$ cat src/rtl/mux_scan_n_pkg.sv
// -----------------------------------------------------------------------------
// mux_pkg
// Shared definitions for the scanning multiplexer family.
//   MODE_MANUAL / MODE_SCAN : encodings of the `mode` input.
//   chan_slice()            : extracts channel i (width w) from a packed flat
//                             vector. Channel i always sits at [i*w +: w]; no
//                             index reversal. Keeping this in one function
//                             keeps the bit-order rule in a single place.
// -----------------------------------------------------------------------------
package mux_pkg;

  localparam logic MODE_MANUAL = 1'b0;
  localparam logic MODE_SCAN   = 1'b1;

  // Upper bounds for the flat bus and a single channel handled by chan_slice.
  localparam int unsigned CHAN_FLAT_MAX = 512;
  localparam int unsigned CHAN_W_MAX    = 64;

  // Return channel i of width w; bits above w are zero.
  function automatic logic [CHAN_W_MAX-1:0] chan_slice(
    input logic [CHAN_FLAT_MAX-1:0] flat,
    input int unsigned              i,
    input int unsigned              w
  );
    logic [CHAN_W_MAX-1:0] keep;
    logic [CHAN_W_MAX-1:0] slice;
    // Shifting the mask by w yields all-zero when w == CHAN_W_MAX, so the
    // inverted mask then keeps every bit.
    keep  = ~({CHAN_W_MAX{1'b1}} << w);
    slice = CHAN_W_MAX'(flat >> (i * w));
    return slice & keep;
  endfunction

endpackage

$ cat src/rtl/mux_scan_n_rr_find_next.sv
// -----------------------------------------------------------------------------
// rr_find_next
// Combinational wrap-around priority search: starting at i_start, find the
// first set bit of i_mask, wrapping modulo N.
// Ports:
//   i_mask  [N]     candidate mask
//   i_start [SEL_W] position to start searching from (expected < N)
//   o_found         at least one mask bit is set
//   o_idx   [SEL_W] index of the first set bit at or after i_start (mod N)
// -----------------------------------------------------------------------------
module rr_find_next #(
  parameter  int unsigned N     = 4,
  localparam int unsigned SEL_W = $clog2(N)
) (
  input  logic [N-1:0]     i_mask,
  input  logic [SEL_W-1:0] i_start,
  output logic             o_found,
  output logic [SEL_W-1:0] o_idx
);

  logic [2*N-1:0] w_dbl;
  logic [N-1:0]   w_rot;

  // Doubling the mask turns the wrapped search into a linear one: after the
  // shift, bit j of w_rot corresponds to channel (i_start + j) mod N.
  assign w_dbl = {i_mask, i_mask};
  assign w_rot = N'(w_dbl >> i_start);

  // Lowest set bit of the rotated mask, mapped back to a channel index.
  always_comb begin
    logic [SEL_W:0] w_sum;
    o_found = 1'b0;
    o_idx   = {SEL_W{1'b0}};
    w_sum   = {(SEL_W+1){1'b0}};
    for (int unsigned j = 0; j < N; j++) begin
      if (!o_found && w_rot[j]) begin
        o_found = 1'b1;
        w_sum   = {1'b0, i_start} + (SEL_W+1)'(j);
        if (w_sum >= (SEL_W+1)'(N)) begin
          o_idx = SEL_W'(w_sum - (SEL_W+1)'(N));
        end else begin
          o_idx = SEL_W'(w_sum);
        end
      end else begin
        o_found = o_found;
      end
    end
  end

endmodule

$ cat src/rtl/mux_scan_n.sv
// -----------------------------------------------------------------------------
// mux_scan_n
// Registered N-channel, W-bit multiplexer with a valid/ready output handshake.
// Manual mode picks the channel from `sel`; scan mode walks round-robin over
// the channels enabled in `en_mask`.
// Ports:
//   clk        clock, rising edge
//   rst        synchronous reset, active-high
//   in_flat    [N*W]   channel data, channel i at [i*W +: W]
//   mode       0 = manual, 1 = auto-scan
//   sel        [SEL_W] manual channel select
//   en_mask    [N]     per-channel enable (both modes)
//   out_data   [W]     registered selected data
//   out_chan   [SEL_W] channel index of out_data
//   out_valid  out_data/out_chan valid
//   out_ready  consumer accepts when out_valid && out_ready
//   sel_err    sticky manual-select error, cleared only by rst
// -----------------------------------------------------------------------------
module mux_scan_n
  import mux_pkg::*;
#(
  parameter  int unsigned N     = 4,
  parameter  int unsigned W     = 8,
  localparam int unsigned SEL_W = $clog2(N)
) (
  input  logic             clk,
  input  logic             rst,
  input  logic [N*W-1:0]   in_flat,
  input  logic             mode,
  input  logic [SEL_W-1:0] sel,
  input  logic [N-1:0]     en_mask,
  output logic [W-1:0]     out_data,
  output logic [SEL_W-1:0] out_chan,
  output logic             out_valid,
  input  logic             out_ready,
  output logic             sel_err
);

  logic [W-1:0]     r_data;
  logic [SEL_W-1:0] r_chan;
  logic             r_valid;
  logic             r_err;
  logic [SEL_W-1:0] r_ptr;

  logic [W-1:0]     w_nxt_data;
  logic [SEL_W-1:0] w_nxt_chan;
  logic             w_nxt_valid;
  logic             w_nxt_err;
  logic [SEL_W-1:0] w_nxt_ptr;

  logic             w_load;
  logic             w_sel_in_range;
  logic             w_sel_ok;
  logic             w_found;
  logic [SEL_W-1:0] w_found_idx;
  logic [SEL_W-1:0] w_ptr_after;
  logic [SEL_W-1:0] w_src;
  logic [W-1:0]     w_src_data;

  // A new beat may be captured when the output slot is empty or being taken.
  assign w_load = !r_valid || out_ready;

  // sel can exceed N-1 when N is not a power of two.
  assign w_sel_in_range = (32'(sel) < N);
  assign w_sel_ok       = w_sel_in_range && en_mask[sel];

  rr_find_next #(
    .N (N)
  ) u_find (
    .i_mask  (en_mask),
    .i_start (r_ptr),
    .o_found (w_found),
    .o_idx   (w_found_idx)
  );

  assign w_ptr_after = (32'(w_found_idx) == (N - 1)) ? {SEL_W{1'b0}}
                                                     : w_found_idx + SEL_W'(1);

  assign w_src      = (mode == MODE_SCAN) ? w_found_idx : sel;
  assign w_src_data = W'(chan_slice(CHAN_FLAT_MAX'(in_flat), 32'(w_src), W));

  // Next-state for the output beat, sticky error and scan pointer.
  always_comb begin
    w_nxt_data  = r_data;
    w_nxt_chan  = r_chan;
    w_nxt_valid = r_valid;
    w_nxt_err   = r_err;
    w_nxt_ptr   = r_ptr;
    if (w_load) begin
      case (mode)
        MODE_MANUAL: begin
          // ptr is left alone so scan resumes where it stopped.
          if (w_sel_ok) begin
            w_nxt_data  = w_src_data;
            w_nxt_chan  = sel;
            w_nxt_valid = 1'b1;
          end else begin
            w_nxt_valid = 1'b0;
            w_nxt_err   = 1'b1;
          end
        end
        MODE_SCAN: begin
          if (w_found) begin
            w_nxt_data  = w_src_data;
            w_nxt_chan  = w_found_idx;
            w_nxt_valid = 1'b1;
            w_nxt_ptr   = w_ptr_after;
          end else begin
            w_nxt_valid = 1'b0;
          end
        end
        default: begin
          w_nxt_valid = 1'b0;
        end
      endcase
    end else begin
      w_nxt_valid = r_valid;
    end
  end

  // Output and pointer registers with synchronous reset.
  always_ff @(posedge clk) begin
    if (rst) begin
      r_data  <= {W{1'b0}};
      r_chan  <= {SEL_W{1'b0}};
      r_valid <= 1'b0;
      r_err   <= 1'b0;
      r_ptr   <= {SEL_W{1'b0}};
    end else begin
      r_data  <= w_nxt_data;
      r_chan  <= w_nxt_chan;
      r_valid <= w_nxt_valid;
      r_err   <= w_nxt_err;
      r_ptr   <= w_nxt_ptr;
    end
  end

  assign out_data  = r_data;
  assign out_chan  = r_chan;
  assign out_valid = r_valid;
  assign sel_err   = r_err;

endmodule

$ cat config.mk
export PLATFORM = asap7
export DESIGN_NAME = mux_scan_n
export DESIGN_NICKNAME = d
export VERILOG_FILES = /design/src/rtl/mux_scan_n_pkg.sv /design/src/rtl/mux_scan_n_rr_find_next.sv /design/src/rtl/mux_scan_n.sv
export SDC_FILE = /design/constraint.sdc
export NUM_CORES = 1
export LEC_CHECK = 0
export ABC_AREA = 0
export ABC_CLOCK_PERIOD_IN_PS = 300
export BUFFER_PORTS_ARGS = -buffer_cell BUFx2_ASAP7_75t_R
export CORE_MARGIN = 1.5
export CORE_UTILIZATION = 49
export CORNER = BC
export CTS_CLUSTER_DIAMETER = 10
export DETAILED_ROUTE_END_ITERATION = 10
export PLACE_DENSITY = 0.79
export SETUP_SLACK_MARGIN = 40.0
export SYNTH_ARGS = -nofsm -noshare
export SYNTH_HDL_FRONTEND = slang
export SYNTH_HIERARCHICAL = 1
export SYNTH_MINIMUM_KEEP_SIZE = 0
export SYNTH_SLANG_ARGS = --single-unit
$ cat constraint.sdc
# times in ps, capacitances in fF
create_clock -name clk -period 300 [get_ports clk]
set_input_delay 45 -clock clk [delete_from_list [all_inputs] [get_ports clk]]
set_output_delay 45 -clock clk [all_outputs]
set_load 5 [all_outputs]
==> results.toml, run 1 <==
[route]
post_drt_wl_per_cell_um = 1.62
vias = 1443
drt_iter0_drc = 41
via_per_inst = 6.09
drt-pass1-iter-count = 2
ant_nets = 0
wirelength_um = 384
drc = 0

[clock_tree]
cts_buffers = 3
cts_setup_buffers = 0
insertion_delay_ps = 30
ctsLongestPathBuffers = 2
root_buffer = "BUFx2"
htreeDepth = 1
clkSlewWorstSetupHoldPaths_ps = 17
holdBufCountCts = 0
post_cts_resized = 0
cts_tree = "done"
cts_sinks = 14

[grt]
grt_util_all_layers_pct = 6.05
grt_max_degree = 18
grt_pass1_vias = 1331
grt.overflow.total = 0
grt_pass1_wl_um = 615

[timing]
relSlewSlack_pct = 77.0
tightest_slew_ps = 73.8
hold_violations = 0
max_freq_ghz = 4.37
fin_crit_sh_pct = 76.2
skew_ps = 0.460
drv_slew = 0
finalCriticalPeriod_ps = 229
setup_violations = 0
hold-worst-slack_ps = 33.4
rsz0062_at_grt = "no"
setup_tns_ps = 0

[floorplanning]
core-area_um2 = 30.3
initial_core_util_pct = 51.9
die_area_um2 = 75.1
io_pins = 54
die_w_um = 8.67
die_y_um = 8.67
rows = 20

[synthesis]
synthArstFlopShare_pct = 0
synth_warnings = 33
synth_compound_gate_area_share_pct = 20.5
yosys.area_share.simple_pct = 42.9
synth-xor-area-share_pct = 1.02
synth.distinct_cells = 25
seq_area_frac_synth_pct = 25.9
syn_inst = 145
synth_adder_area_share_pct = 0
ys.flop_type = "DFFHQNx1"
synth_nets = 187
avgSynthCellArea_um2 = 0.109
synth_comb_area_leader = "simple AND/OR/NAND/NOR gates"
ys_ff_latch = 14
syn_area_um2 = 15.7

[placed_design]
gp_congestion = 0.489
placedCellCount = 234
place_area_um2 = 20.3
port_buffers = 53
dp_hpwl_um = 328

[critical_path]
cp.required_ps = 331
end_kind = "flop"
arrival_ps = 259
cp-start-kind = "flop"
path_max_fanout = 17
path_class = "flop to flop"

[power]
ir_drop_uv = 5290
p_leak_nw = 13.3
power.density_nw_per_um2 = 11300

[finish]
antenna_cells = 0
final_cells = 237
utilization_pct = 67.7
drive_gt1_share_pct = 53.8
fill_cells = 175
final_cell_area_um2 = 20.5
syn2layout_area_growth_pct = 30.5
final_nets = 241

[run_status]
status = "complete, no violations"

[min_path]
hold_path_class = "primary input to flop"

[run]
drv_cap = 0
==> cells in the final DEF, fill, tap and decap left out <==
| cell | n |
|---|---|
| DFFHQNx1 | 14 |
| AOI21x1 | 4 |
| OR3x1 | 17 |
| NOR2x1 | 9 |
| OA211x2 | 5 |
| XNOR2x2 | 1 |
| NAND2x1 | 7 |
| OA21x2 | 2 |
| BUFx3 | 1 |
| OR4x1 | 1 |
| AO21x2 | 1 |
| INVx1 | 20 |
| AO32x1 | 9 |
| AND4x1 | 1 |
| INVx2 | 2 |
| OAI21x1 | 3 |
| AND2x2 | 35 |
| OR2x6 | 1 |
| BUFx2 | 56 |
| AO21x1 | 3 |
| NOR2x2 | 1 |
| AND3x2 | 1 |
| AOI221x1 | 1 |
| AND3x1 | 2 |
==> through the flow <==
stage	setup WS [ps]	power (mW)
6_report	71.3	0.233
5_1_grt	64.3	0.240
4_1_cts	75.4	0.233
3_5_place_dp	58.9	0.200
3_3_place_gp	62.0	0.198
2_1_floorplan	75.1	0.175
==> synthesized netlist by cell type, types with 2 or more instances <==
| cell type | n | share of area [%] |
|---|---|---|
| AND2x2 | 35 | 19 |
| AND3x1 | 2 | 1.1 |
| AO21x1 | 3 | 1.7 |
| AO32x1 | 9 | 6.7 |
| AOI21x1 | 4 | 3.0 |
| BUFx3 | 2 | 1.1 |
| BUFx6f | 2 | 1.9 |
| DFFHQNx1 | 14 | 26 |
| INVx1 | 20 | 5.6 |
| INVx2 | 2 | 0.74 |
| NAND2x1 | 7 | 3.9 |
| NOR2x1 | 9 | 5.0 |
| OA211x2 | 5 | 3.7 |
| OA21x2 | 2 | 1.3 |
| OAI21x1 | 3 | 2.2 |
| OR3x1 | 17 | 9.4 |
==> critical path, cell delays in order (launching register included) <==
cell	delay (ps)
DFFHQNx1	38
INVx1	21
OAI21x1	14
AO32x1	22
AOI21x1	12
AND2x2	21
AO21x2	32
AND2x2	22
OR3x1	20
AO32x1	23
==> power breakdown <==
part	switching, mW	internal (mW)
clock	0.0222	0.0136
combinational	0.0546	0.0546
sequential	0.00529	0.0824
==> worst paths after layout <==
check | startpoint | endpoint | slack (ps) | cells after the start
setup / recovery | r_ptr[1]$_SDFFE_PP0P_ | out_data[6]$_SDFFE_PP0P_ | 71 | 9
hold / removal | rst | out_valid$_SDFFE_PP0P_ | 33 | 2
setup reg to reg | r_ptr[1]$_SDFFE_PP0P_ | out_data[6]$_SDFFE_PP0P_ | 71 | 9
hold reg to reg | sel_err$_SDFFE_PP0P_ | sel_err$_SDFFE_PP0P_ | 47 | 2
==> metal layers <==
layer	vias to the layer above	track usage, %	routed length (µm)
M6	0	0	0
M3	122	9.93	153
M2	705	13.8	141
M5	0	3.41	31
M4	27	2.77	57
M1	589	-	-
M7	-	0	0
==> registers in the layout, indices dropped and copies added, names as in the netlist <==
| name | count |
|---|---|
| out_data | 8 |
| out_chan | 2 |
| r_ptr | 2 |
| out_valid | 1 |
| sel_err | 1 |
==> cell families after synthesis <==
logic type	Yosys count
AND/OR/NAND/NOR	75
AO/OA/AOI/OAI	28
buffers and inverters	27
flip-flops	14
XOR/XNOR	1
==> cell type report <==
class / instances / area, µm² / share of cell area, %
Timing Repair Buffer: 54 / 3.95 / 19.2
Tap cell: 40 / 1.17 / 5.68
Sequential cell: 14 / 4.08 / 19.9
Multi-Input combinational cell: 104 / 10.1 / 49.3
Clock buffer: 3 / 0.219 / 1.06
Inverter: 22 / 0.991 / 4.83
(Power assumes the default switching activity.)
==> inputs of run 2 (changes only) <==
Settings changed: ABC_CLOCK_PERIOD_IN_PS 300 to 200, CORE_UTILIZATION 49 to 44, PLACE_DENSITY 0.79 to 0.75.
Clock period 300 ps to 200 ps, I/O delays scaled along.
==> results.toml, run 2 (synthesized netlist as in run 1, its figures left out) <==
[critical_path]
cp_cell_sequence = "INVx2, INVx2, OR3x1, OA211x2, AOI21x1, NAND2x1, OA21x2, OR3x1, AO32x1"
r2r_slack_ps = -2
crit_cells = 9
critPathSlowestCell = "DFFHQNx1"
crit_path_end = "out_data[5]$_SDFFE_PP0P_"
timing.rr.start = "r_ptr[0]$_SDFFE_PP0P_"
arrival_ps = 234
path_max_fanout = 8
r2r-end = "out_data[5]$_SDFFE_PP0P_"
end_kind = "flop"
max_stage_delay_ps = 39
cp-start-kind = "flop"
path_class = "flop to flop"
r2r_cells = 9
critPathTopFamily = "compound AO/OA/AOI/OAI gates"
cp.required_ps = 231
crit_start = "r_ptr[0]$_SDFFE_PP0P_"
cp.buffers_inverters = 2

[grt]
grt_max_degree = 12
grt_util_all_layers_pct = 6.75
grt_pass1_vias = 1539
grt.overflow.total = 0
grt_pass1_wl_um = 698

[timing]
hold-worst-slack_ps = 18.6
drv_slew = 0
setup_violations = 7
rsz0062_at_grt = "yes"
fin_crit_sh_pct = 101
skew_ps = 0.795
worst_slack_ps = -2.10
hold_violations = 0
setup_tns_ps = -7.53
max_freq_ghz = 4.95
finalCriticalPeriod_ps = 202
relSlewSlack_pct = 83.7
tightest_slew_ps = 52.0

[finish]
layout_common_cells = "BUFx2 (56), AND2x2 (33), INVx1 (18)"
drive_gt1_share_pct = 57.2
antenna_cells = 0
largest_reg_flops = 8
final_nets = 259
layout.cells.most_common = "BUFx2"
syn2layout_area_growth_pct = 43.6

[placed_design]
dp_hpwl_um = 334
port_buffers = 53
place_ws_ps = -24.2
gp_congestion = 0.487

[route]
vias = 1567
post_drt_wl_per_cell_um = 1.69
wl_m2_um = 165
drt-pass1-iter-count = 2
m3_length_um = 175
drc = 0
wl_m4_um = 62
drt_iter0_drc = 23
via_per_inst = 6.10
ant_nets = 0
wirelength_um = 434

[floorplanning]
io_pins = 54
core-area_um2 = 33.7
die_y_um = 8.98
die_area_um2 = 80.7
initial_core_util_pct = 46.8
rows = 21
die_w_um = 8.98

[clock_tree]
root_buffer = "BUFx2"
htreeDepth = 1
holdBufCountCts = 0
insertion_delay_ps = 31
cts_buffers = 3
cts_tree = "done"
cts_sinks = 14
ctsLongestPathBuffers = 2
clkSlewWorstSetupHoldPaths_ps = 18

[run_status]
violations = "setup timing"
status = "finished with violations"

[power]
p_leak_nw = 15.0
ir_drop_uv = 4440
power.density_nw_per_um2 = 16600

[min_path]
hold_path_class = "primary input to flop"

[run]
drv_cap = 0
==> run 2: power by group <==
part / internal, mW / leakage, nW / switching, mW
combinational: 0.0989 / 12.6 / 0.0903
clock: 0.0204 / 0.130 / 0.0341
sequential: 0.123 / 2.25 / 0.00836
total: 0.243 / 15.0 / 0.133
==> run 2: area by class of cell <==
| cell class | instances | area, µm² |
|---|---|---|
| sequential | 14 | 4.08 |
| inverter | 22 | 1.02 |
| fill | 192 | 11.1 |
| multi-input combinational | 108 | 10.8 |
| tap | 42 | 1.22 |
| clock buffer | 3 | 0.219 |
| timing repair buffer | 68 | 5.29 |
==> run 2: routing by layer <==
metal / global-route usage (%) / vias to the layer above / share of wire [%]
M7: 0 / - / 0
M6: 0 / 0 / 0
M5: 3.51 / 0 / 6.9
M4: 2.97 / 25 / 14
M3: 11.7 / 135 / 40
M2: 15.1 / 774 / 38
M1: - / 633 / -
==> run 2: worst min-delay path by stage <==
stage / end / start / slack, ps / cells after the start
2_1_floorplan: out_valid$_SDFFE_PP0P_ / out_ready / 42 / 2
3_3_place_gp: sel_err$_SDFFE_PP0P_ / sel_err$_SDFFE_PP0P_ / 46 / 2
3_5_place_dp: sel_err$_SDFFE_PP0P_ / sel_err$_SDFFE_PP0P_ / 48 / 2
4_1_cts: out_valid$_SDFFE_PP0P_ / rst / 18 / 2
5_1_grt: out_valid$_SDFFE_PP0P_ / rst / 19 / 2
6_report: out_valid$_SDFFE_PP0P_ / rst / 19 / 2
==> run 2: per-stage QoR <==
stage	power [mW]	utilization, %	std cells	cell area, µm²
final	0.376	67.1	257	22.6
after global routing	0.387	67.1	257	22.6
after CTS	0.375	67.1	257	22.6
after detailed placement	0.311	63.5	245	21.4
after global placement	0.309	63.5	245	21.4
after floorplan	0.265	-	145	16.0
==> run 2: repair_timing <==
action | in CTS | in global routing
resized for setup | 4 | 0
setup endpoints to repair | 12 | 12
setup buffers | 5 | 0
pin swaps | 3 | 13
gates cloned | 4 | 0
==> inputs of run 3 (changes only) <==
Settings changed: BUFFER_PORTS_ARGS -buffer_cell BUFx2_ASAP7_75t_R to unset, CAP_MARGIN set to 10, CORE_UTILIZATION 44 to 56, DONT_BUFFER_PORTS set to 1, PLACE_DENSITY 0.75 to 0.74, REMOVE_ABC_BUFFERS set to 1.
==> results.toml, run 3 (synthesized netlist as in run 1, its figures left out) <==
[run_status]
status = "finished with violations"
violations = "setup timing"

[timing]
finalCriticalPeriod_ps = 212
skew_ps = 1.43
hold_violations = 0
relSlewSlack_pct = 87.8
hold-worst-slack_ps = 2.86
drv_slew = 0
max_freq_ghz = 4.72
worst_slack_ps = -11.7
setup_violations = 8
rsz0062_at_grt = "yes"
fin_crit_sh_pct = 106
tightest_slew_ps = 39.0

[route]
vias = 1337
wl_m2_um = 134
drc = 0
highest_layer = "M5"
drt-pass1-iter-count = 2
m3_length_um = 169
ant_nets = 0
post_drt_wl_per_cell_um = 1.98
wl_m4_um = 49
drt_iter0_drc = 29
wirelength_um = 395
via_per_inst = 6.69

[critical_path]
r2r_slack_ps = -12
path_class = "flop to flop"
cp.required_ps = 231
path_max_fanout = 16
crit_start = "r_ptr[1]$_SDFFE_PP0P_"
timing.rr.start = "r_ptr[1]$_SDFFE_PP0P_"
arrival_ps = 243
cp-start-kind = "flop"
r2r_cells = 11
r2r-end = "out_data[4]$_SDFFE_PP0P_"
end_kind = "flop"

[floorplanning]
initial_core_util_pct = 58.6
die_area_um2 = 68.9
die_y_um = 8.30
io_pins = 54
core-area_um2 = 26.9
rows = 19
die_w_um = 8.30

[min_path]
hold-path-endpoint = "out_valid$_SDFFE_PP0P_"
hold_path_class = "primary input to flop"
worstHoldStart = "rst"
hold_depth = 2

[placed_design]
dp_hpwl_um = 297
gp_congestion = 0.519
port_buffers = 0
place_area_um2 = 17.1

[grt]
grt_max_degree = 17
grt_util_all_layers_pct = 6.97
grt_pass1_wl_um = 613
grt.overflow.total = 0
grt_pass1_vias = 1317

[finish]
final_nets = 206
regArea_um2 = 4.08
syn2layout_area_growth_pct = 18.1
layout.cells.most_common = "AND2x2"
fill_cells = 160
antenna_cells = 0
largest_reg_flops = 8
multi_input_area_um2 = 10.4
final_cell_area_um2 = 18.6
layout_common_cells = "AND2x2 (34), INVx1 (19), OR3x1 (17)"
drive_gt1_share_pct = 43.8

[clock_tree]
insertion_delay_ps = 31
clkSlewWorstSetupHoldPaths_ps = 18
root_buffer = "BUFx2"
htreeDepth = 1
cts_tree = "done"
cts_sinks = 14
cts_buffers = 3
ctsLongestPathBuffers = 2

[power]
power.density_nw_per_um2 = 18600
ir_drop_uv = 8610
p_leak_nw = 12.7

[run]
drv_cap = 0
-- run 3: changes by cell type in the layout (fill, tap and decap cells not counted), sizes merged --
cell,delta
BUF,-51
AO21,-1
AOI21,-1
-- run 3: through the flow --
stage,total power [mW],setup TNS [ps],std cells,setup WS [ps],utilization (%)
floorplan,0.254,-146,140,-18.5,-
global placement,0.272,-122,186,-15.4,63.5
detailed placement,0.274,-161,186,-19.8,63.5
CTS,0.335,-34.6,196,-5.45,67.0
global route,0.354,-113,200,-14.8,69.2
finish,0.345,-83.7,200,-11.7,69.2
-- run 3: timing repair --
action / CTS / global route
pin swaps: 5 / 3
setup buffers: 4 / 4
resized for setup: 2 / 3
hold buffers: 1 / 0
cloned: 2 / 0
endpoints found under the setup margin: 11 / 11
hold endpoints to repair: 1 / 0
-- run 3: metal layers --
metal	vias to the layer above	GRT usage [%]
M1	523	-
M2	672	13.9
M3	109	13.2
M4	33	3.30
M5	0	3.91
M6	0	0
M7	-	0
-- run 3: worst max path at each step --
| stage | end | slack, ps | cells after the start |
|---|---|---|---|
| 4_1_cts | out_data[7]$_SDFFE_PP0P_ | -5 | 11 |
| 2_1_floorplan | out_data[0]$_SDFFE_PP0P_ | -18 | 9 |
| 3_5_place_dp | out_data[0]$_SDFFE_PP0P_ | -20 | 9 |
| 3_3_place_gp | out_data[0]$_SDFFE_PP0P_ | -15 | 9 |
| 6_report | out_data[4]$_SDFFE_PP0P_ | -12 | 11 |
| 5_1_grt | out_data[6]$_SDFFE_PP0P_ | -15 | 11 |
-- run 3: final cells by class --
type | instances | share of cell area, %
Inverter | 22 | 5.41
Clock buffer | 3 | 1.18
Sequential cell | 14 | 22.0
Timing Repair Buffer | 17 | 9.49
Tap cell | 38 | 5.96
Multi-Input combinational cell | 106 | 56.0
-- run 3: where the power goes --
part | internal (mW) | switching, mW | total, mW
sequential | 0.123 | 0.00796 | 0.131
combinational | 0.0811 | 0.0775 | 0.159
clock | 0.0204 | 0.0344 | 0.0548
total | 0.225 | 0.120 | 0.345
-- run 3: critical path: stages (launching register included) --
cell      delay (ps)
DFFHQNx1          39
INVx2             11
BUFx3             15
NOR2x1             6
AO21x1            19
AOI21x1           12
AND2x2            19
AOI21x1            9
BUFx6f            17
AND2x2            17
OR3x1             19
AO32x1            23
